Note: the PDK is modified. The flow below ran on IHP SG13G2 with a modified .lib file, in which the cells' delays, pin capacitances and power were randomly rescaled. The results are therefore not those of the original IHP SG13G2. The other PDK files (.lef, .gds, wire RC) are unchanged.

--- src/rtl/sram_cmd_sequencer.sv ---
// sram_cmd_sequencer: valid/ready command front-end that serialises write words and
// strobes reads for sram_top. Define SRAM_SEQ_TIMEOUT_EN to bound the read wait.
module sram_cmd_sequencer #(
   parameter int ROWS       = 16,
   parameter int COLS       = 8,
   parameter int SHIFT_CYC  = 2,
   parameter int RD_TIMEOUT = 16,
   localparam int AW        = $clog2(ROWS)
) (
   input  logic            clk,
   input  logic            rst,
   input  logic            cmd_valid,
   output logic            cmd_ready,
   input  logic            cmd_we,
   input  logic [AW-1:0]   cmd_addr,
   input  logic [COLS-1:0] cmd_wdata,
   output logic            rsp_valid,
   input  logic            rsp_ready,
   output logic [COLS-1:0] rsp_data,
   output logic            rsp_err,
   output logic            wr_done,
   output logic            serial_in,
   output logic            shift,
   output logic            w_en,
   output logic            r_en,
   output logic [AW-1:0]   addr,
   input  logic            data_valid,
   input  logic [COLS-1:0] data_out
);

   localparam int BW = (COLS > 1) ? $clog2(COLS) : 1;
   localparam int HW = (SHIFT_CYC > 1) ? $clog2(SHIFT_CYC) : 1;
   localparam logic [BW-1:0] BIT_MSB   = BW'(COLS - 1);
   localparam logic [HW-1:0] HOLD_LAST = HW'(SHIFT_CYC - 1);

   localparam logic [2:0] S_IDLE   = 3'd0;
   localparam logic [2:0] S_SHIFT  = 3'd1;
   localparam logic [2:0] S_WGAP   = 3'd2;
   localparam logic [2:0] S_WPULSE = 3'd3;
   localparam logic [2:0] S_RGAP   = 3'd4;
   localparam logic [2:0] S_RPULSE = 3'd5;
   localparam logic [2:0] S_RWAIT  = 3'd6;
   localparam logic [2:0] S_RESP   = 3'd7;

   if (SHIFT_CYC < 1 || RD_TIMEOUT < 1 || COLS < 2 || ROWS < 2) begin : g_bad_params
      $error("sram_cmd_sequencer: SHIFT_CYC/RD_TIMEOUT must be >=1, COLS/ROWS >=2");
   end

   logic [2:0]      r_state;
   logic [AW-1:0]   r_addr;
   logic [COLS-1:0] r_wdata;
   logic [BW-1:0]   r_bit;
   logic [HW-1:0]   r_hold;
   logic [COLS-1:0] r_rsp_data;
   logic            w_idle;
   logic            w_shift;

`ifdef SRAM_SEQ_TIMEOUT_EN
   localparam int TW = (RD_TIMEOUT > 1) ? $clog2(RD_TIMEOUT) : 1;
   localparam logic [TW-1:0] TMO_LAST = TW'(RD_TIMEOUT - 1);
   logic [TW-1:0] r_tmo;
   logic          r_rsp_err;
`endif

   // NOTE: all state below uses <= so every register samples pre-edge values.
   always_ff @(posedge clk) begin
      if (rst) begin
         r_state    <= S_IDLE;
         r_addr     <= '0;
         r_wdata    <= '0;
         r_bit      <= '0;
         r_hold     <= '0;
         r_rsp_data <= '0;
`ifdef SRAM_SEQ_TIMEOUT_EN
         r_tmo      <= '0;
         r_rsp_err  <= 1'b0;
`endif
      end else begin
         case (r_state)
            S_IDLE: begin
               if (cmd_valid) begin
                  r_addr  <= cmd_addr;
                  r_wdata <= cmd_wdata;
                  r_bit   <= BIT_MSB;
                  r_hold  <= '0;
                  r_state <= cmd_we ? S_SHIFT : S_RGAP;
               end
            end
            // Each bit is held SHIFT_CYC clocks; bit 0 finishing ends the word.
            S_SHIFT: begin
               if (r_hold == HOLD_LAST) begin
                  r_hold <= '0;
                  if (r_bit == '0) r_state <= S_WGAP;
                  else             r_bit   <= r_bit - BW'(1);
               end else begin
                  r_hold <= r_hold + HW'(1);
               end
            end
            S_WGAP:   r_state <= S_WPULSE;
            S_WPULSE: r_state <= S_IDLE;
            S_RGAP:   r_state <= S_RPULSE;
            S_RPULSE, S_RWAIT: begin
               if (data_valid) begin
                  r_rsp_data <= data_out;
                  r_state    <= S_RESP;
`ifdef SRAM_SEQ_TIMEOUT_EN
                  r_rsp_err  <= 1'b0;
`endif
               end else if (r_state == S_RPULSE) begin
                  r_state <= S_RWAIT;
`ifdef SRAM_SEQ_TIMEOUT_EN
                  r_tmo   <= '0;
               end else if (r_tmo == TMO_LAST) begin
                  r_rsp_data <= '0;
                  r_rsp_err  <= 1'b1;
                  r_state    <= S_RESP;
               end else begin
                  r_tmo <= r_tmo + TW'(1);
`endif
               end
            end
            S_RESP: begin
               if (rsp_ready) r_state <= S_IDLE;
            end
            default: r_state <= S_IDLE;
         endcase
      end
   end

   // Strobes decode straight from the state so they can never overlap.
   assign w_idle    = (r_state == S_IDLE);
   assign w_shift   = (r_state == S_SHIFT);
   assign cmd_ready = w_idle & ~rst;
   assign shift     = w_shift;
   assign serial_in = w_shift & r_wdata[r_bit];
   assign w_en      = (r_state == S_WPULSE);
   assign wr_done   = (r_state == S_WPULSE);
   assign r_en      = (r_state == S_RPULSE);
   assign rsp_valid = (r_state == S_RESP);
   assign rsp_data  = r_rsp_data;
   assign addr      = r_addr;

`ifdef SRAM_SEQ_TIMEOUT_EN
   assign rsp_err = r_rsp_err;
`else
   assign rsp_err = 1'b0;
`endif

endmodule

--- config.mk ---
export PLATFORM = ihp-sg13g2
export DESIGN_NAME = sram_cmd_sequencer
export DESIGN_NICKNAME = d
export VERILOG_FILES = /design/src/rtl/sram_cmd_sequencer.sv
export SDC_FILE = /design/constraint.sdc
export NUM_CORES = 1
export LEC_CHECK = 0
export ABC_AREA = 1
export BUFFER_PORTS_ARGS = -buffer_cell sg13g2_buf_2
export CORE_MARGIN = 20
export CORE_UTILIZATION = 52
export DETAILED_ROUTE_END_ITERATION = 10
export LIB_FILES = /design/modified/sg13g2_stdcell_typ_1p20V_25C.lib
export PLACE_DENSITY_LB_ADDON = 0.3
export SLEW_MARGIN = 15
export SYNTH_ARGS = -nofsm -noshare
export SYNTH_HDL_FRONTEND = slang
export SYNTH_SLANG_ARGS = --single-unit
--- constraint.sdc ---
create_clock -name clk -period 1.9 [get_ports clk]
set_clock_uncertainty 0.1 [all_clocks]
set_input_delay 0.475 -clock clk [delete_from_list [all_inputs] [get_ports clk]]
set_output_delay 0.475 -clock clk [all_outputs]
set_load 0.1 [all_outputs]
--- ihp-sg13g2_excerpts/config.mk ---
# Excerpt of ihp-sg13g2/config.mk
# The design's config.mk overrides what is set with ?=.
export DONT_USE_CELLS += \
sg13g2_lgcp_1 \
sg13g2_sighold \
sg13g2_slgcp_1 \
sg13g2_dfrbp_2
export MIN_ROUTING_LAYER    ?= Metal2
export MAX_ROUTING_LAYER    ?= Metal5
--- ihp-sg13g2_excerpts/tech.lef ---
# Excerpt of ihp-sg13g2/lef/sg13g2_tech.lef
LAYER Metal1
  TYPE ROUTING ;
  DIRECTION HORIZONTAL ;
  PITCH 0.42 ;
  WIDTH 0.16 ;
END Metal1
LAYER Metal2
  TYPE ROUTING ;
  DIRECTION VERTICAL ;
  PITCH 0.48 ;
  WIDTH 0.20 ;
END Metal2
LAYER Metal3
  TYPE ROUTING ;
  DIRECTION HORIZONTAL ;
  PITCH 0.42 ;
  WIDTH 0.20 ;
END Metal3
LAYER Metal4
  TYPE ROUTING ;
  DIRECTION VERTICAL ;
  PITCH 0.48 ;
  WIDTH 0.20 ;
END Metal4
LAYER Metal5
  TYPE ROUTING ;
  DIRECTION HORIZONTAL ;
  PITCH 0.42 ;
  WIDTH 0.20 ;
END Metal5
# Excerpt of ihp-sg13g2/lef/sg13g2_stdcell.lef
SITE CoreSite
  CLASS CORE ;
  SIZE 0.48 BY 3.78 ;
END CoreSite
--- ihp-sg13g2_excerpts/setRC.tcl ---
# Excerpt of ihp-sg13g2/setRC.tcl
# Resistance in kohm and capacitance in pF, per um of wire. Final timing uses extracted values instead.
set_layer_rc -layer Metal2 -resistance 2.53519E-03 -capacitance 1.69121E-04
set_layer_rc -layer Metal3 -resistance 1.54329E-03 -capacitance 1.82832E-04
set_layer_rc -layer Metal4 -resistance 6.31424E-04 -capacitance 1.66454E-04
set_layer_rc -layer Metal5 -resistance 6.84051E-04 -capacitance 8.57431E-05
set_wire_rc -signal -resistance 2.07259E-03 -capacitance 1.73072E-04
set_wire_rc -clock -resistance 2.48603E-03 -capacitance 1.44812E-04
--- ihp-sg13g2_excerpts/modified/cells.lib ---
/* modified .lib: these are not the original PDK's values */
/* An excerpt, not the whole library; the values are the modified ones that the flow read. It holds,
   for a selection of cell families, the type with the most instances after synthesis of run 1. Some
   cells of the worst setup path after layout of run 1 are included. Some of that path's arcs have
   their delay table, with only the index points near the path's slews and loads. Where several
   tables fit an arc's edges, the slowest sets its delay; tables that set no delay on this path are
   left out. The other tables are samples, cut to their first index points. Everything else is left
   out. */
/* /design/modified/sg13g2_stdcell_typ_1p20V_25C.lib (modified) */
library (sg13g2_stdcell_typ_1p20V_25C) {
  delay_model : table_lookup;
  capacitive_load_unit (1,pf);
  leakage_power_unit : "1pW";
  time_unit : "1ns";
  voltage_unit : "1V";
  nom_voltage : 1.2;
  power_lut_template (POWER_7x7ds1) {
    variable_1 : input_transition_time;
    variable_2 : total_output_net_capacitance;
  }
  lu_table_template (TIMING_DELAY_7x7ds1) {
    variable_1 : input_net_transition;
    variable_2 : total_output_net_capacitance;
  }
  power_lut_template (passive_POWER_7x1ds1) {
    variable_1 : input_transition_time;
  }
  cell (sg13g2_a21oi_1) {
    area : 9.072;
    cell_leakage_power : 43.5013;
    pin (Y) {
      direction : "output";
      function : "!((A1*A2)+B1)";
      timing () {
        related_pin : "B1";
        timing_sense : negative_unate;
        timing_type : combinational;
        when : "(A1 * !A2)";
        cell_fall (TIMING_DELAY_7x7ds1) {
          index_1 ("0.0966, 0.174, 0.3294");
          index_2 ("0.001, 0.0234");
          values ( \
            "0.0810492, 0.221762", \
            "0.102382, 0.285235", \
            "0.129837, 0.380431" \
          );
        }
      }
    }
    pin (A1) {
      direction : "input";
      capacitance : 0.00349615;
    }
    pin (A2) {
      direction : "input";
      capacitance : 0.00353741;
    }
    pin (B1) {
      direction : "input";
      capacitance : 0.00333882;
    }
  }
  cell (sg13g2_buf_1) {
    area : 7.2576;
    cell_leakage_power : 72.8092;
    pin (X) {
      direction : "output";
      function : "A";
      timing () {
        related_pin : "A";
        timing_sense : positive_unate;
        timing_type : combinational;
        cell_fall (TIMING_DELAY_7x7ds1) {
          index_1 ("0.0186, 0.0966, 0.174");
          index_2 ("0.001, 0.0234");
          values ( \
            "0.0563872, 0.115443", \
            "0.091465, 0.152086", \
            "0.1128, 0.174906" \
          );
        }
      }
    }
    pin (A) {
      direction : "input";
      capacitance : 0.00215022;
    }
  }
  cell (sg13g2_buf_8) {
    area : 23.5872;
    pin (X) {
      direction : "output";
      function : "A";
      timing () {
        related_pin : "A";
        timing_sense : positive_unate;
        timing_type : combinational;
        cell_fall (TIMING_DELAY_7x7ds1) {
          index_1 ("0.0186, 0.0966, 0.174");
          index_2 ("0.001, 0.1872");
          values ( \
            "0.0674537, 0.137585", \
            "0.107212, 0.178638", \
            "0.133683, 0.207424" \
          );
        }
      }
    }
    pin (A) {
      direction : "input";
      capacitance : 0.00813749;
    }
  }
  cell (sg13g2_dfrbpq_1) {
    area : 48.9888;
    cell_leakage_power : 199.101;
    pin (Q) {
      direction : "output";
      function : "IQ";
    }
    pin (CLK) {
      direction : "input";
      capacitance : 0.00307434;
      internal_power () {
        rise_power (passive_POWER_7x1ds1) {
          index_1 ("0.0186, 0.0966, 0.174");
          values ( \
            "0.00916884, 0.00884821, 0.00887013" \
          );
        }
      }
    }
    pin (D) {
      direction : "input";
      capacitance : 0.00157578;
    }
    pin (RESET_B) {
      direction : "input";
      capacitance : 0.00564619;
    }
    ff (IQ,IQN) {
      clear : "RESET_B'";
      clocked_on : "CLK";
      next_state : "D";
    }
  }
  cell (sg13g2_dfrbpq_2) {
    area : 50.8032;
    pin (Q) {
      direction : "output";
      function : "IQ";
      timing () {
        related_pin : "CLK";
        timing_sense : non_unate;
        timing_type : rising_edge;
        cell_fall (TIMING_DELAY_7x7ds1) {
          index_1 ("0.0186, 0.0966");
          index_2 ("0.001, 0.0468, 0.078");
          values ( \
            "0.25353, 0.348337, 0.401627", \
            "0.310647, 0.405344, 0.458692" \
          );
        }
      }
    }
    pin (CLK) {
      direction : "input";
      capacitance : 0.00308476;
    }
    pin (D) {
      direction : "input";
      capacitance : 0.00157984;
    }
    pin (RESET_B) {
      direction : "input";
      capacitance : 0.0056951;
    }
    ff (IQ,IQN) {
      clear : "RESET_B'";
      clocked_on : "CLK";
      next_state : "D";
    }
  }
  cell (sg13g2_inv_1) {
    area : 5.4432;
    cell_leakage_power : 36.5419;
    pin (Y) {
      direction : "output";
      function : "!(A)";
      timing () {
        related_pin : "A";
        timing_sense : negative_unate;
        timing_type : combinational;
        cell_rise (TIMING_DELAY_7x7ds1) {
          index_1 ("0.0186, 0.0966, 0.174");
          index_2 ("0.001, 0.0234, 0.039");
          values ( \
            "0.0283793, 0.117158, 0.176829", \
            "0.0549701, 0.175783, 0.237832", \
            "0.0682538, 0.222221, 0.291507" \
          );
        }
      }
    }
    pin (A) {
      direction : "input";
      capacitance : 0.00338359;
    }
  }
  cell (sg13g2_nand2_1) {
    area : 7.2576;
    cell_leakage_power : 47.9349;
    pin (Y) {
      direction : "output";
      function : "!(A*B)";
      timing () {
        related_pin : "A";
        timing_sense : negative_unate;
        timing_type : combinational;
        cell_rise (TIMING_DELAY_7x7ds1) {
          index_1 ("0.0186, 0.0966");
          index_2 ("0.001, 0.0234");
          values ( \
            "0.0436186, 0.166772", \
            "0.0839148, 0.248665" \
          );
        }
      }
    }
    pin (A) {
      direction : "input";
      capacitance : 0.00253962;
    }
    pin (B) {
      direction : "input";
      capacitance : 0.00262075;
    }
  }
  cell (sg13g2_nor2_1) {
    area : 7.2576;
    cell_leakage_power : 50.5833;
    pin (Y) {
      direction : "output";
      function : "!(A+B)";
      internal_power () {
        related_pin : "B";
        rise_power (POWER_7x7ds1) {
          index_1 ("0.0186, 0.0966, 0.174");
          index_2 ("0.001, 0.0234, 0.039");
          values ( \
            "0.00169615, 0.0020134, 0.00201531", \
            "0.00163281, 0.00182107, 0.00184804", \
            "0.00174982, 0.00180427, 0.00181873" \
          );
        }
      }
    }
    pin (A) {
      direction : "input";
      capacitance : 0.0026758;
    }
    pin (B) {
      direction : "input";
      capacitance : 0.00256877;
    }
  }
  cell (sg13g2_nor2_2) {
    area : 10.8864;
    pin (Y) {
      direction : "output";
      function : "!(A+B)";
      timing () {
        related_pin : "B";
        timing_sense : negative_unate;
        timing_type : combinational;
        cell_fall (TIMING_DELAY_7x7ds1) {
          index_1 ("0.0186, 0.0966");
          index_2 ("0.001, 0.0234");
          values ( \
            "0.0268697, 0.0647501", \
            "0.0525413, 0.118388" \
          );
        }
      }
    }
    pin (A) {
      direction : "input";
      capacitance : 0.00510692;
    }
    pin (B) {
      direction : "input";
      capacitance : 0.0049318;
    }
  }
  cell (sg13g2_o21ai_1) {
    area : 9.072;
    cell_leakage_power : 93.7136;
    pin (Y) {
      direction : "output";
      function : "!((A1+A2)*B1)";
      timing () {
        related_pin : "A1";
        timing_sense : negative_unate;
        timing_type : combinational;
        cell_rise (TIMING_DELAY_7x7ds1) {
          index_1 ("0.0186, 0.0966");
          index_2 ("0.001, 0.0234");
          values ( \
            "0.0688467, 0.230336", \
            "0.0982087, 0.263713" \
          );
        }
      }
      timing () {
        related_pin : "A2";
        timing_sense : negative_unate;
        timing_type : combinational;
        cell_rise (TIMING_DELAY_7x7ds1) {
          index_1 ("0.0186, 0.0966, 0.174");
          index_2 ("0.001, 0.0234, 0.039");
          values ( \
            "0.0602383, 0.222855, 0.333448", \
            "0.0905343, 0.259552, 0.370507", \
            "0.111798, 0.295399, 0.406806" \
          );
        }
      }
      internal_power () {
        related_pin : "B1";
        rise_power (POWER_7x7ds1) {
          index_1 ("0.0186, 0.0966, 0.174");
          index_2 ("0.001, 0.0234, 0.039");
          values ( \
            "0.00239933, 0.00312693, 0.00311613", \
            "0.00218205, 0.00279254, 0.00284775", \
            "0.00239212, 0.0025876, 0.00278078" \
          );
        }
      }
    }
    pin (A1) {
      direction : "input";
      capacitance : 0.00316926;
    }
    pin (A2) {
      direction : "input";
      capacitance : 0.00314016;
    }
    pin (B1) {
      direction : "input";
      capacitance : 0.00301705;
    }
  }
  cell (sg13g2_or2_1) {
    area : 9.072;
    cell_leakage_power : 85.0223;
    pin (X) {
      direction : "output";
      function : "(A+B)";
      timing () {
        related_pin : "A";
        timing_sense : positive_unate;
        timing_type : combinational;
        cell_rise (TIMING_DELAY_7x7ds1) {
          index_1 ("0.0186, 0.0966");
          index_2 ("0.001, 0.0234");
          values ( \
            "0.0687674, 0.149256", \
            "0.114107, 0.195234" \
          );
        }
      }
    }
    pin (A) {
      direction : "input";
      capacitance : 0.00278969;
    }
    pin (B) {
      direction : "input";
      capacitance : 0.00259575;
    }
  }
  cell (sg13g2_tiehi) {
    area : 7.2576;
    cell_leakage_power : 43.5496;
    pin (L_HI) {
      direction : "output";
      function : "1";
    }
  }
}
Results with the modified .lib:
Word level (Yosys, flattened, before mapping)

Index checks and enable logic that the tools add are counted.

Register bits after elaboration: 27
Bits in latches: 0
RAM bits: 0
Bits in read-only memories: 0
Input bits: 26
Output and inout bits: 20
Memories: 0

Add/subtract/negate cells: 2
Multipliers: 0
Div/mod/pow operators: 0
$lt $le $gt $ge: 1
Equal/unequal tests: 13
Shift operators: 0
Muxes and demuxes: 17
Bitwise operators: 3
Reduce and logical (&&, ||, !) cells: 9

Operators with widths:

| kind                | count |
|---|---|
| $mux 3              | 10 |
| $pmux 3 s7          | 1 |
| $eq 3x3->1 const B  | 4 |
| $eq 3x2->1 const B  | 2 |
| $logic_not 3->1     | 2 |
| $ne 2x2->1 const B  | 3 |
| $pmux 3 s2          | 1 |
| $reduce_and 2->1    | 3 |
| $reduce_and 5->1    | 1 |
| $lt 3x4->1 const B  | 1 |
| $ne 2x1->1 const B  | 2 |
| $reduce_and 4->1    | 1 |
| $bmux 1 s3          | 1 |
| $eq 3x1->1 const B  | 1 |
| $mux 1              | 3 |
| $ne 3x3->1 const B  | 1 |
| $sub 3x1->3 const B | 1 |
| $and 1x1->1         | 2 |
| $pmux 1 s2          | 1 |
| $reduce_bool 2->1   | 1 |
| $reduce_or 2->1     | 1 |
| $add 1x1->1 const B | 1 |
| $not 1->1           | 1 |

Logic depth before layout (Yosys ltp)

Gate-level depths: netlist of run 1.

Word-level depth: 4
Depth in mapped cells: 10

Worst setup path before layout of run 1

No wires, ideal clock.

Kind: flip-flop to output port
Start: register r_state[0]
End: output port serial_in
Arrival time: 2.322 ns
Data required time: 1.325 ns
Setup slack: -0.997 ns
Stages on the path, launching flop included: 5
Buffers on the path: 0
Cell sequence: dfrbpq_1 -> inv_4 -> nor3_2 -> inv_4 -> nor2_1

Word-level cells in the longest chain between the ends: 2

RTL lines:

| element                | line | text |
|---|---|---|
| start, declared        | 49   | `logic [2:0] r_state;` |
| start signal, assigned | 86   | `r_state <= cmd_we ? S_SHIFT : S_RGAP;` |
| $eq 3x1->1             | 132  | `assign w_shift = (r_state == S_SHIFT);` |
| via shift              | 23   | `output logic shift,` |
| $and 1x1->1            | 135  | `assign serial_in = w_shift & r_wdata[r_bit];` |
| end, declared          | 22   | `output logic serial_in,` |

The timed path passes the listed nets, and every way through them passes these cells.

Worst setup path after layout of run 1

Start: register r_bit[2]
End: output port serial_in

Word-level cells in the longest chain between the ends: 3

RTL lines:

| element                      | line | text |
|---|---|---|
| start, declared              | 52   | `logic [BW-1:0] r_bit;` |
| start signal, assigned       | 94   | `else r_bit <= r_bit - BW'(1);` |
| $bmux 1 s3                   | 135  |  |
| $mux 1 (implied by the code) | 135  |  |
| $and 1x1->1                  | 135  |  |

No other way between the ends. The select of a mux whose other input is x is not followed.

The excerpt's cells in the synthesized netlist of run 1

Cells by type:

| cell             | count | area (um^2) |
|---|---|---|
| o21ai_1          | 33    | 299.4 |
| nor2_1           | 28    | 203.2 |
| dfrbpq_1         | 27    | 1322.7 |
| inv_1            | 25    | 136.1 |
| a21oi_1          | 22    | 199.6 |
| nor2_2           | 8     | 87.1 |
| buf_1            | 6     | 43.5 |
| nand2_1          | 5     | 36.3 |
| or2_1            | 1     | 9.1 |
| tiehi            | 1     | 7.3 |
| other types (10) | 24    | 241.3 |
| all cells        | 180   | 2585.5 |

Worst setup path after layout of run 1, arc by arc

With extracted wires. A load is pins plus wire; the timer also models wire resistance, so a delay can differ from the table's value at that load.

Kind: flip-flop to output port
Clock arrival at the launching flip-flop: 0.2073 ns

Arcs:

| cell     | timing arc | edges        | wire delay to the input (ns) | slew at the input (ns) | load (pF) | arc delay (ns) | arrival at the output (ns) |
|---|---|---|---|---|---|---|---|
| dfrbpq_2 | CLK to Q   | rise to fall | 0.0000                       | 0.0559                 | 0.0242    | 0.3287         | 0.5360 |
| buf_1    | A to X     | fall to fall | 0.0001                       | 0.0753                 | 0.0106    | 0.1075         | 0.6437 |
| o21ai_1  | A1 to Y    | fall to rise | 0.0001                       | 0.0455                 | 0.0059    | 0.1144         | 0.7581 |
| a21oi_1  | B1 to Y    | rise to fall | 0.0000                       | 0.0993                 | 0.0041    | 0.1015         | 0.8596 |
| o21ai_1  | A2 to Y    | fall to rise | 0.0000                       | 0.0933                 | 0.0028    | 0.1032         | 0.9628 |
| nor2b_2  | B_N to Y   | rise to rise | 0.0000                       | 0.0779                 | 0.0069    | 0.1697         | 1.1325 |
| nor2_2   | B to Y     | rise to fall | 0.0001                       | 0.0715                 | 0.0086    | 0.0636         | 1.1962 |
| buf_8    | A to X     | fall to fall | 0.0000                       | 0.0476                 | 0.1024    | 0.1197         | 1.3159 |

Arrival time: 1.3174 ns
Data required time: 1.3250 ns
Setup slack: 0.0076 ns

Results with the modified .lib:
==> metrics.txt, run 1 <==
# TYPE chip_impl_metric gauge
chip_impl_info{name="outcome",value="complete, no violations"} 1
chip_impl_metric{name="layout-area-overhead-vs-synth",unit="%"} 31.30
chip_impl_metric{name="port_buffers",unit=""} 44
chip_impl_metric{name="timing.max_cap.violations",unit=""} 0
chip_impl_metric{name="final.period_utilization",unit="%"} 99.60
chip_impl_metric{name="finalSetupViolCount",unit=""} 0
chip_impl_metric{name="vdd_drop_max",unit="mV"} 5.361
chip_impl_metric{name="placed_area",unit="mm2"} 0.003204
chip_impl_metric{name="tapCellCount",unit=""} 0
chip_impl_metric{name="timing.final.max_slew_violations",unit=""} 0
chip_impl_metric{name="synth-seq-area-share",unit="%"} 51.16
chip_impl_metric{name="grt-ovfl-total",unit=""} 0
chip_impl_info{name="endpoint",value="serial_in"} 1
chip_impl_info{name="netlist.top_cell.by_area",value="dfrbpq_1"} 1
chip_impl_info{name="timing_worst_setup_path_type",value="reg -> out"} 1
chip_impl_metric{name="place_hpwl",unit="mm"} 4.007
chip_impl_metric{name="firstDrtPassIters",unit=""} 4
chip_impl_info{name="timing.critical_path.slowest_stage_cell",value="dfrbpq_2"} 1
chip_impl_metric{name="critical_path.n_buffers_inverters",unit=""} 2
chip_impl_metric{name="post_drt_wl_per_cell",unit="um"} 18.68
chip_impl_metric{name="slew_headroom",unit="%"} 89.34
chip_impl_info{name="critical_path.top_delay_family",value="flip-flops"} 1
chip_impl_metric{name="routed-wl-metal4",unit="um"} 54
chip_impl_metric{name="drt_iter0_drc",unit=""} 71
chip_impl_metric{name="route.detailed.drc",unit=""} 0
chip_impl_metric{name="n_antenna_cell",unit=""} 0
chip_impl_metric{name="setup_ws",unit="ns"} 0.007637
chip_impl_metric{name="postSynthAreaPerCell",unit="um2"} 14.36
chip_impl_metric{name="first_pass_grt_wire_length",unit="mm"} 7.855
chip_impl_metric{name="detailed_route_via_count",unit=""} 1291
chip_impl_metric{name="fin_setup_tns",unit="ns"} 0
chip_impl_info{name="rsz_0062_raised_after_global_routing",value="yes"} 1
chip_impl_info{name="synth.area.top_cells",value="dfrbpq_1 51%, o21ai_1 12%, nor2_1 7.9%"} 1
chip_impl_metric{name="worstSkewPairLatency",unit="ns"} 0.21
chip_impl_metric{name="track_usage",unit="%"} 5.682
chip_impl_metric{name="floorplan.core_area",unit="mm2"} 0.004503
chip_impl_metric{name="ys_ff_latch",unit=""} 27
chip_impl_metric{name="fin_worst_hold_slack",unit="ns"} 0.3698
chip_impl_metric{name="synthesis.instances",unit=""} 180
chip_impl_metric{name="drive_above_1_share",unit="%"} 31.70
chip_impl_metric{name="cts.path.max_buffers",unit=""} 2
chip_impl_info{name="cts_tree",value="done"} 1
chip_impl_metric{name="pin_count_of_the_biggest_net_entering_global_routing",unit=""} 9
chip_impl_metric{name="worst_path_largest_cell_delay",unit="ns"} 0.33
chip_impl_info{name="worstReg2RegStart",value="r_state[0]"} 1
chip_impl_metric{name="final_area",unit="mm2"} 0.003395
chip_impl_metric{name="grt_antenna_before_repair",unit=""} 0
chip_impl_metric{name="fin_nets",unit=""} 291
chip_impl_metric{name="detailedPlace.worstSlack",unit="ns"} 0.08030
chip_impl_metric{name="worst-path-max-fanout",unit=""} 5
chip_impl_metric{name="final_core_utilization",unit="%"} 75.38
chip_impl_metric{name="detail_route.wirelength",unit="mm"} 4.951
chip_impl_metric{name="post_synth_num_cell_types",unit=""} 20
chip_impl_metric{name="floorplan.io_pins",unit=""} 46
chip_impl_metric{name="power_density",unit="mW/mm2"} 582.4
chip_impl_metric{name="max_clk_rate",unit="MHz"} 528.4
chip_impl_metric{name="worstMarginPinSlew",unit="ns"} 0.2673
chip_impl_info{name="synth_top_flop_cell",value="dfrbpq_1"} 1
chip_impl_metric{name="hold_viol_final",unit=""} 0
chip_impl_metric{name="htree_levels",unit=""} 2
chip_impl_metric{name="cts_sinks",unit=""} 27
chip_impl_info{name="r2r_end",value="r_state[1]"} 1
chip_impl_info{name="critical_path.endpoint_type",value="output port"} 1
chip_impl_info{name="post-synth-top-count-cell",value="o21ai_1"} 1
chip_impl_info{name="highest_layer",value="Metal4"} 1
chip_impl_metric{name="vias_per_cell",unit=""} 4.872
chip_impl_metric{name="via_count_of_the_first_global_routing_pass",unit=""} 1348
chip_impl_metric{name="drv_fanout",unit=""} 0
chip_impl_metric{name="clk_pin_slew_worst_paths",unit="ns"} 0.06
chip_impl_metric{name="die_h",unit="um"} 110.5
chip_impl_metric{name="route.antenna.remaining_nets",unit=""} 0
chip_impl_metric{name="dieArea",unit="mm2"} 0.01221
chip_impl_info{name="cp_cell_sequence",value="buf_1, o21ai_1, a21oi_1, o21ai_1, nor2b_2, nor2_2, buf_8"} 1
chip_impl_info{name="start_kind",value="flip-flop"} 1
chip_impl_metric{name="post_syn_area",unit="mm2"} 0.002586
chip_impl_metric{name="synthesis.yosys.warnings",unit=""} 1
chip_impl_metric{name="crit_required",unit="ns"} 1.32
chip_impl_metric{name="cts_made_buffers",unit=""} 5
chip_impl_metric{name="initial_core_util",unit="%"} 57.41
chip_impl_info{name="min_path_type",value="in -> reg"} 1
chip_impl_metric{name="path_depth",unit=""} 7
chip_impl_metric{name="place.gp.congestion",unit=""} 0.5268
chip_impl_metric{name="floorplan.die.width",unit="um"} 110.5
chip_impl_metric{name="r2r_cells",unit=""} 8
chip_impl_metric{name="r2r_setup_slack",unit="ns"} 0.21
chip_impl_metric{name="power.static_leakage",unit="nW"} 56.37
chip_impl_metric{name="wl_metal3",unit="mm"} 1.896
chip_impl_metric{name="synth_top_area_share",unit="%"} 51.16
chip_impl_info{name="most_used_standard_cells_in_the_synthesized_netlist",value="33 x o21ai_1, 28 x nor2_1, 27 x dfrbpq_1"} 1
chip_impl_info{name="critical_path.most_common_cell",value="o21ai_1"} 1
chip_impl_metric{name="fin_crit_period",unit="ns"} 1.892
chip_impl_metric{name="metal2_wl",unit="mm"} 3.001
chip_impl_metric{name="data_arrival_time_at_the_worst_slack_endpoint",unit="ns"} 1.32
chip_impl_metric{name="core.rowCount",unit=""} 17
chip_impl_info{name="first_element_of_the_critical_path",value="r_bit[2]"} 1
chip_impl_info{name="cts-root-buf",value="buf_4"} 1
through the flow:
step	std cells	total power, W
finish	265	0.001977
global route	265	0.002104
CTS	259	0.001940
detailed placement	252	0.001692
global placement	252	0.001678
floorplan	206	0.001530
worst min-delay path by stage:
stage,startpoint,endpoint,cells after the start
global placement,addr[1],addr[1],2
finish,rst,r_bit[0],2
floorplan,r_wdata[1],r_wdata[1],2
detailed placement,addr[3],addr[3],2
CTS,rst,r_bit[0],2
global route,rst,r_bit[0],2
timing repair:
action	CTS	global route
resized for setup	10	6
endpoints found under the setup margin	5	4
gates cloned	0	0
hold buffers	0	0
pin swaps	0	4
setup buffers	0	6
layout by cell type (no fill, tap or decap):
master	netlist	layout
a21oi_2	0	1
nand2_1	5	3
nand3_1	2	2
tiehi	1	27
dfrbpq_1	27	21
nor3_1	7	5
nor2b_1	5	4
a21oi_1	22	21
nor2_1	28	22
dfrbpq_2	0	6
nand2_2	1	3
buf_1	6	17
buf_2	1	42
nor3_2	2	4
inv_4	3	3
o21ai_1	33	33
inv_1	25	24
inv_2	1	3
or2_1	1	1
buf_8	0	1
nor2b_2	0	1
tielo	1	1
nor2_2	8	14
buf_4	1	6
sequential cells by signal, summed over array words and instances (netlist names):
register and cells:
addr 4, r_bit 3, r_hold 1, r_state 3, r_wdata 8, rsp_data 8
metal layers:
layer   up-vias  global-route usage (%)
Metal4        0                       0
Metal2      542                   15.03
Metal5        -                       0
Metal3       14                   8.532
Metal1      735                       -
worst register-to-register path, stage delays in order, from the launching register on:
cell and delay, ns:
dfrbpq_2 0.38, inv_4 0.07, nor3_2 0.22, inv_4 0.13, nor2_2 0.12, nor2_2 0.11
nor2b_1 0.14, o21ai_1 0.15, nor2_1 0.09
logic make-up (layout without fill, tap and decap cells):
group,after synthesis,after routing,share of synthesized area [%]
AND/OR/NAND/NOR,59,59,19.58
AO/OA/AOI/OAI,55,55,19.30
buffers and inverters,37,96,9.404
flip-flops,27,27,51.16
other,2,28,0.5614
cell type report:
cell class                      count  area (um2)
Timing Repair Buffer               60       535.2
Clock inverter                      1       5.443
Multi-Input combinational cell    114        1058
Sequential cell                    27        1334
Fill cell                         221        1109
Clock buffer                        6       79.83
Inverter                           29       179.6
Tie cell                           28       203.2
power breakdown:
| part | internal, W | switching, W | total (W) |
|---|---|---|---|
| sequential | 0.000814 | 0.0000802 | 0.000894 |
| clock | 0.000100 | 0.000122 | 0.000222 |
| combinational | 0.000250 | 0.000611 | 0.000861 |
Note: power is estimated with default switching activity, not from simulation.
==> run 2, diff against run 1 <==
--- a/constraint.sdc
+++ b/constraint.sdc
@@ -3,3 +3,3 @@
 set_input_delay 0.475 -clock clk [delete_from_list [all_inputs] [get_ports clk]]
 set_output_delay 0.475 -clock clk [all_outputs]
-set_load 0.1 [all_outputs]
+set_load 0.01 [all_outputs]
Results with the modified .lib:
==> run 2 against run 1 <==
Compared with the run above:
- fmax is 4.3% higher
- core utilization is 2.0 points lower
- worst hold slack lost 0.0016 ns
- global-route usage increased by 0.18 points
- first-iteration DRC count increased by 17%
- worst setup slack better by 0.078 ns
- critical path type unchanged
- largest cell class unchanged
- largest power group unchanged
- highest routed layer unchanged
==> metrics.txt, run 2 (same netlist as run 1, synthesis figures left out) <==
# TYPE chip_impl_metric gauge
chip_impl_info{name="outcome",value="complete, no violations"} 1
chip_impl_metric{name="detailedPlace.worstSlack",unit="ns"} 0.1742
chip_impl_metric{name="die_h",unit="um"} 110.5
chip_impl_metric{name="htree_levels",unit=""} 2
chip_impl_metric{name="firstDrtPassIters",unit=""} 4
chip_impl_metric{name="setup_ws",unit="ns"} 0.08596
chip_impl_info{name="start_kind",value="flip-flop"} 1
chip_impl_metric{name="place_hpwl",unit="mm"} 4.197
chip_impl_metric{name="power_density",unit="mW/mm2"} 510.7
chip_impl_info{name="r2r_end",value="r_state[2]"} 1
chip_impl_metric{name="initial_core_util",unit="%"} 57.41
chip_impl_metric{name="detailed_route_via_count",unit=""} 1317
chip_impl_info{name="layout.cells.most_common",value="buf_2"} 1
chip_impl_metric{name="vias_per_cell",unit=""} 5.046
chip_impl_metric{name="dieArea",unit="mm2"} 0.01221
chip_impl_metric{name="grt_antenna_before_repair",unit=""} 0
chip_impl_metric{name="detail_route.wirelength",unit="mm"} 5.109
chip_impl_metric{name="core.rowCount",unit=""} 17
chip_impl_metric{name="vdd_drop_max",unit="mV"} 2.741
chip_impl_info{name="cts-root-buf",value="buf_4"} 1
chip_impl_info{name="min_to",value="r_bit[0]"} 1
chip_impl_metric{name="n_antenna_cell",unit=""} 0
chip_impl_info{name="critical_path.endpoint_type",value="output port"} 1
chip_impl_metric{name="post_drt_wl_per_cell",unit="um"} 19.57
chip_impl_metric{name="max_clk_rate",unit="MHz"} 551.3
chip_impl_info{name="min_from",value="rst"} 1
chip_impl_info{name="cts_tree",value="done"} 1
chip_impl_metric{name="clk_pin_slew_worst_paths",unit="ns"} 0.05
chip_impl_metric{name="track_usage",unit="%"} 5.860
chip_impl_metric{name="r2r_cells",unit=""} 7
chip_impl_metric{name="timing.final.max_slew_violations",unit=""} 0
chip_impl_metric{name="hold_viol_final",unit=""} 0
chip_impl_metric{name="cts.path.max_buffers",unit=""} 2
chip_impl_metric{name="via_count_of_the_first_global_routing_pass",unit=""} 1322
chip_impl_metric{name="cts_setup_buffers",unit=""} 0
chip_impl_metric{name="final_area",unit="mm2"} 0.003306
chip_impl_metric{name="r2r_setup_slack",unit="ns"} 0.20
chip_impl_metric{name="worstSkewPairLatency",unit="ns"} 0.21
chip_impl_metric{name="fin_nets",unit=""} 288
chip_impl_metric{name="floorplan.die.width",unit="um"} 110.5
chip_impl_info{name="most_frequent_cells_in_the_layout",value="44 x buf_2, 33 x o21ai_1, 27 x nor2_1, 27 x tiehi, 24 x inv_1"} 1
chip_impl_metric{name="cts_made_buffers",unit=""} 5
chip_impl_metric{name="layout-area-overhead-vs-synth",unit="%"} 27.86
chip_impl_metric{name="slew_headroom",unit="%"} 90.47
chip_impl_metric{name="timing.max_cap.violations",unit=""} 0
chip_impl_metric{name="place.gp.congestion",unit=""} 0.5320
chip_impl_info{name="timing_worst_setup_path_type",value="reg -> out"} 1
chip_impl_info{name="worstReg2RegStart",value="r_state[2]"} 1
chip_impl_info{name="rsz_0062_raised_after_global_routing",value="yes"} 1
chip_impl_metric{name="drv_fanout",unit=""} 0
chip_impl_metric{name="floorplan.io_pins",unit=""} 46
chip_impl_metric{name="drt_iter0_drc",unit=""} 83
chip_impl_metric{name="first_pass_grt_wire_length",unit="mm"} 8.006
chip_impl_metric{name="power.static_leakage",unit="nW"} 59.90
chip_impl_metric{name="floorplan.core_area",unit="mm2"} 0.004503
chip_impl_metric{name="placed_area",unit="mm2"} 0.003201
chip_impl_metric{name="cts_sinks",unit=""} 27
chip_impl_metric{name="hold-path-cell-count",unit=""} 2
chip_impl_metric{name="fin_crit_period",unit="ns"} 1.814
chip_impl_metric{name="port_buffers",unit=""} 44
chip_impl_metric{name="drive_above_1_share",unit="%"} 27.97
chip_impl_metric{name="route.detailed.drc",unit=""} 0
chip_impl_metric{name="pin_count_of_the_biggest_net_entering_global_routing",unit=""} 9
chip_impl_metric{name="final_core_utilization",unit="%"} 73.41
chip_impl_metric{name="data_arrival_time_at_the_worst_slack_endpoint",unit="ns"} 1.24
chip_impl_metric{name="final.period_utilization",unit="%"} 95.48
chip_impl_metric{name="grt-ovfl-total",unit=""} 0
chip_impl_info{name="min_path_type",value="in -> reg"} 1
chip_impl_metric{name="finalSetupViolCount",unit=""} 0
chip_impl_metric{name="crit_required",unit="ns"} 1.32
chip_impl_metric{name="route.antenna.remaining_nets",unit=""} 0
chip_impl_metric{name="tapCellCount",unit=""} 0
chip_impl_metric{name="worstMarginPinSlew",unit="ns"} 0.2389
chip_impl_metric{name="worst-path-max-fanout",unit=""} 5
## run 2: what timing repair did
item / in CTS / in global routing
setup endpoints to repair: 1 / 6
resized for setup: 5 / 5
hold buffers: 0 / 0
## run 2: worst max-delay path by stage
stage          cells past startpoint          to       start  slack, ns
6_report                           8   serial_in    r_bit[1]       0.09
5_1_grt                            8   serial_in    r_bit[0]      -0.01
4_1_cts                            8   serial_in    r_bit[0]      0.006
3_3_place_gp                       7   serial_in    r_bit[2]       0.16
2_1_floorplan                      8  r_state[1]  r_state[0]       0.34
3_5_place_dp                       7   serial_in    r_bit[2]       0.17
## run 2: power breakdown
part	internal [W]	switching [W]	total (W)
sequential	0.000811	0.0000814	0.000893
clock	0.0000946	0.000123	0.000218
combinational	0.000222	0.000356	0.000578
total	0.00113	0.000561	0.00169
## run 2: worst max-delay path: stages, from the launching register on
cell and delay (ns):
dfrbpq_2 0.33, nor2_2 0.11, inv_2 0.09, a21oi_2 0.13
o21ai_1 0.07, o21ai_1 0.05, nor2b_1 0.06, nor2_1 0.08
buf_2 0.11
## run 2: area by class of cell
class,count,area (um2)
inverters,29,183.3
tie cells,28,203.2
fillers,224,1198
clock inverters,1,5.443
flip-flops and latches,27,1330
clock buffers,5,72.58
repair buffers,57,493.5
multi-input cells,114,1018
## run 2: metal layers
metal	routed length [um]	track usage (%)	vias to the layer above
Metal5	0	0	-
Metal4	59	0	0
Metal3	1972	8.473	16
Metal2	3076	15.93	569
Metal1	-	-	732
## run 2: metrics by stage
stage	hold WS, ns	total power, W	instances	TNS, ns
after floorplan	0.3424	0.001267	206	0
after global placement	0.3594	0.001429	255	0
after detailed placement	0.3715	0.001447	255	0
after CTS	0.3667	0.001679	261	0
after global routing	0.3660	0.001800	261	-0.01572
final	0.3682	0.001688	261	0
==> run 3, diff against run 2 <==
ABC_AREA = 0   (was 1)
Results with the modified .lib:
==> run 3 against run 2 <==
Compared with the run above:
- the flow now finishes with violations (negative setup slack)
- highest routed layer unchanged
- fmax decreased by 9.2%
- power decreased by 28%
- worst setup slack got worse by 0.18 ns
- worst hold slack improved by 0.082 ns
- critical path type unchanged
- area after synthesis increased by 1.5%
- via count increased by 0.30%
- register-to-register slack got worse by 0.24 ns
- clock-buffer cell count unchanged
==> metrics.txt, run 3 <==
# TYPE chip_impl_metric gauge
chip_impl_info{name="timing_worst_setup_path_type",value="reg -> out"} 1
chip_impl_metric{name="instances_no_fill",unit=""} 247
chip_impl_metric{name="crit_required",unit="ns"} 1.32
chip_impl_metric{name="post_syn_area",unit="mm2"} 0.002625
chip_impl_metric{name="tapCellCount",unit=""} 0
chip_impl_metric{name="worstMarginPinSlew",unit="ns"} 0.2730
chip_impl_metric{name="grt-ovfl-total",unit=""} 0
chip_impl_metric{name="drv_fanout",unit=""} 0
chip_impl_metric{name="finalSetupViolCount",unit=""} 2
chip_impl_metric{name="firstDrtPassIters",unit=""} 4
chip_impl_metric{name="layout-area-overhead-vs-synth",unit="%"} 26.95
chip_impl_metric{name="data_arrival_time_at_the_worst_slack_endpoint",unit="ns"} 1.42
chip_impl_info{name="highest_layer",value="Metal4"} 1
chip_impl_metric{name="report.power.total",unit="W"} 0.001213
chip_impl_metric{name="setup_ws",unit="ns"} -0.09755
chip_impl_metric{name="clk_pin_slew_worst_paths",unit="ns"} 0.05
chip_impl_info{name="synth_comb_area_leader",value="simple AND/OR/NAND/NOR gates"} 1
chip_impl_metric{name="detail_route.wirelength",unit="mm"} 5.474
chip_impl_info{name="cts-root-buf",value="buf_4"} 1
chip_impl_metric{name="vias_per_cell",unit=""} 5.348
chip_impl_metric{name="synthesis.yosys.warnings",unit=""} 1
chip_impl_metric{name="detailed_route_via_count",unit=""} 1321
chip_impl_info{name="outcome",value="finished, violations left"} 1
chip_impl_metric{name="drive_above_1_share",unit="%"} 29.15
chip_impl_metric{name="hold_viol_final",unit=""} 0
chip_impl_metric{name="final_core_utilization",unit="%"} 69.43
chip_impl_metric{name="floorplan.io_pins",unit=""} 46
chip_impl_metric{name="core.rowCount",unit=""} 18
chip_impl_metric{name="ys_ff_latch",unit=""} 27
chip_impl_metric{name="route.detailed.drc",unit=""} 0
chip_impl_metric{name="synth_xor_xnor_area_share",unit="%"} 0.5529
chip_impl_metric{name="routed-wl-metal4",unit="um"} 359
chip_impl_info{name="post-synth-top-count-cell",value="nand2_1"} 1
chip_impl_metric{name="place_hpwl",unit="mm"} 4.287
chip_impl_info{name="start_kind",value="flip-flop"} 1
chip_impl_metric{name="post_synth_num_cell_types",unit=""} 29
chip_impl_info{name="netlist.top_cell.by_area",value="dfrbpq_1"} 1
chip_impl_info{name="most_used_standard_cells_in_the_synthesized_netlist",value="37 x nand2_1, 27 x a21oi_1, 27 x dfrbpq_1"} 1
chip_impl_metric{name="track_usage",unit="%"} 6.184
chip_impl_metric{name="detailedPlace.worstSlack",unit="ns"} -0.02223
chip_impl_metric{name="slew_headroom",unit="%"} 89.11
chip_impl_metric{name="cts_made_buffers",unit=""} 5
chip_impl_metric{name="place.gp.congestion",unit=""} 0.5327
chip_impl_metric{name="synth-seq-area-share",unit="%"} 50.38
chip_impl_metric{name="post_drt_wl_per_cell",unit="um"} 22.16
chip_impl_metric{name="initial_core_util",unit="%"} 54.69
chip_impl_metric{name="synthesis.instances",unit=""} 164
chip_impl_metric{name="route.antenna.remaining_nets",unit=""} 0
chip_impl_metric{name="via_count_of_the_first_global_routing_pass",unit=""} 1340
chip_impl_metric{name="die_h",unit="um"} 111.1
chip_impl_metric{name="max_clk_rate",unit="MHz"} 500.6
chip_impl_metric{name="fin_setup_tns",unit="ns"} -0.1396
chip_impl_metric{name="cts.path.max_buffers",unit=""} 2
chip_impl_metric{name="fin_crit_period",unit="ns"} 1.998
chip_impl_metric{name="worst-path-max-fanout",unit=""} 3
chip_impl_metric{name="worstSkewPairLatency",unit="ns"} 0.21
chip_impl_info{name="most_frequent_cells_in_the_layout",value="46 x buf_2, 32 x nand2_1, 27 x tiehi"} 1
chip_impl_info{name="rsz_0062_raised_after_global_routing",value="yes"} 1
chip_impl_info{name="synth.area.top_cells",value="dfrbpq_1 50%, nand2_1 10%, a21oi_1 9.3%"} 1
chip_impl_info{name="min_path_type",value="reg -> reg"} 1
chip_impl_metric{name="vdd_drop_max",unit="mV"} 5.635
chip_impl_info{name="synth_top_flop_cell",value="dfrbpq_1"} 1
chip_impl_metric{name="port_buffers",unit=""} 44
chip_impl_info{name="failed_checks",value="negative setup slack"} 1
chip_impl_metric{name="final.period_utilization",unit="%"} 105.1
chip_impl_metric{name="htree_levels",unit=""} 2
chip_impl_metric{name="drt_iter0_drc",unit=""} 89
chip_impl_metric{name="power.static_leakage",unit="nW"} 69.90
chip_impl_metric{name="metal2_wl",unit="mm"} 3.027
chip_impl_info{name="layout.cells.most_common",value="buf_2"} 1
chip_impl_info{name="critical_path.endpoint_type",value="output port"} 1
chip_impl_metric{name="cts_sinks",unit=""} 27
chip_impl_metric{name="first_pass_grt_wire_length",unit="mm"} 8.308
chip_impl_metric{name="floorplan.core_area",unit="mm2"} 0.004801
chip_impl_metric{name="power_density",unit="mW/mm2"} 364.0
chip_impl_metric{name="muxShareOfSynthArea",unit="%"} 3.594
chip_impl_info{name="cts_tree",value="done"} 1
chip_impl_metric{name="postSynthAreaPerCell",unit="um2"} 16.01
chip_impl_metric{name="timing.final.max_slew_violations",unit=""} 0
chip_impl_metric{name="synth_top_area_share",unit="%"} 50.38
chip_impl_metric{name="synth_compound_area_share",unit="%"} 13.34
chip_impl_metric{name="fraction_of_the_mapped_netlist_area_in_simple_logic_gates",unit="%"} 23.64
chip_impl_metric{name="dieArea",unit="mm2"} 0.01233
chip_impl_metric{name="n_antenna_cell",unit=""} 0
chip_impl_metric{name="timing.max_cap.violations",unit=""} 0
chip_impl_metric{name="pin_count_of_the_biggest_net_entering_global_routing",unit=""} 9
chip_impl_metric{name="numPlacedInstances",unit=""} 238
chip_impl_metric{name="fin_nets",unit=""} 274
chip_impl_metric{name="grt_antenna_before_repair",unit=""} 0
chip_impl_metric{name="wl_metal3",unit="mm"} 2.086
chip_impl_metric{name="floorplan.die.width",unit="um"} 111.1
## run 3: cell types whose count changed in the layout (fill, tap and decap cells not counted), sizes merged, moves of 4 or more
| cell | previous run | this run |
|---|---|---|
| a21oi | 22 | 27 |
| buf | 62 | 69 |
| inv | 30 | 7 |
| nand2 | 6 | 37 |
| nand2b | 0 | 14 |
| nor2 | 36 | 4 |
| nor2b | 5 | 1 |
| o21ai | 33 | 6 |
## run 3: cell families (layout without fill, tap and decap cells)
family	after synthesis	count (layout)
simple gates	75	75
compound gates	37	37
xor+xnor	1	1
other cells	2	28
buf+inv	19	76
mux	3	3
flops	27	27
## run 3: worst paths after layout
kind / startpoint / endpoint / slack [ns] / cells after the start
max reg2reg: r_bit[1] / r_state[0] / -0.04 / 6
min reg2reg: addr[3] / addr[3] / 0.45 / 2
min: addr[3] / addr[3] / 0.45 / 2
max: r_bit[1] / serial_in / -0.1 / 4
## run 3: area by class of cell
cell class,instances,area (um2)
Sequential cell,27,1330
Clock buffer,5,72.58
Timing Repair Buffer,64,564.3
Clock inverter,1,5.443
Tie cell,28,203.2
Multi-Input combinational cell,116,1121
Fill cell,259,1468
Inverter,6,36.29
## run 3: routing by layer
| layer | vias up | track usage [%] |
|---|---|---|
| Metal4 | 0 | 0.2358 |
| Metal1 | 704 | - |
| Metal5 | - | 0 |
| Metal3 | 49 | 8.528 |
| Metal2 | 568 | 17.18 |
## run 3: repair_timing
item                                    CTS  global route
pin swaps                                 1             3
hold endpoints to repair                  0             0
hold buffers                              0             0
setup buffers                             0             3
endpoints found under the setup margin    6            17
resized for setup                         7            14
## run 3: metrics by stage
stage,hold slack (ns),cell area [um2]
2_1_floorplan,0.3991,2814
3_3_place_gp,0.4152,3163
3_5_place_dp,0.4367,3163
4_1_cts,0.4451,3264
5_1_grt,0.4466,3333
6_report,0.4505,3333
## run 3: critical path: stages, from the launching register on
cell and delay (ns):
dfrbpq_2 0.36, mux4_1 0.50, nand2_2 0.12, a21oi_2 0.13, buf_2 0.11
## run 3: report_power, final
| part | switching [W] | internal, W | total (W) |
|---|---|---|---|
| combinational | 0.000138 | 0.000130 | 0.000268 |
| sequential | 0.0000301 | 0.000696 | 0.000726 |
| clock | 0.000125 | 0.0000945 | 0.000219 |
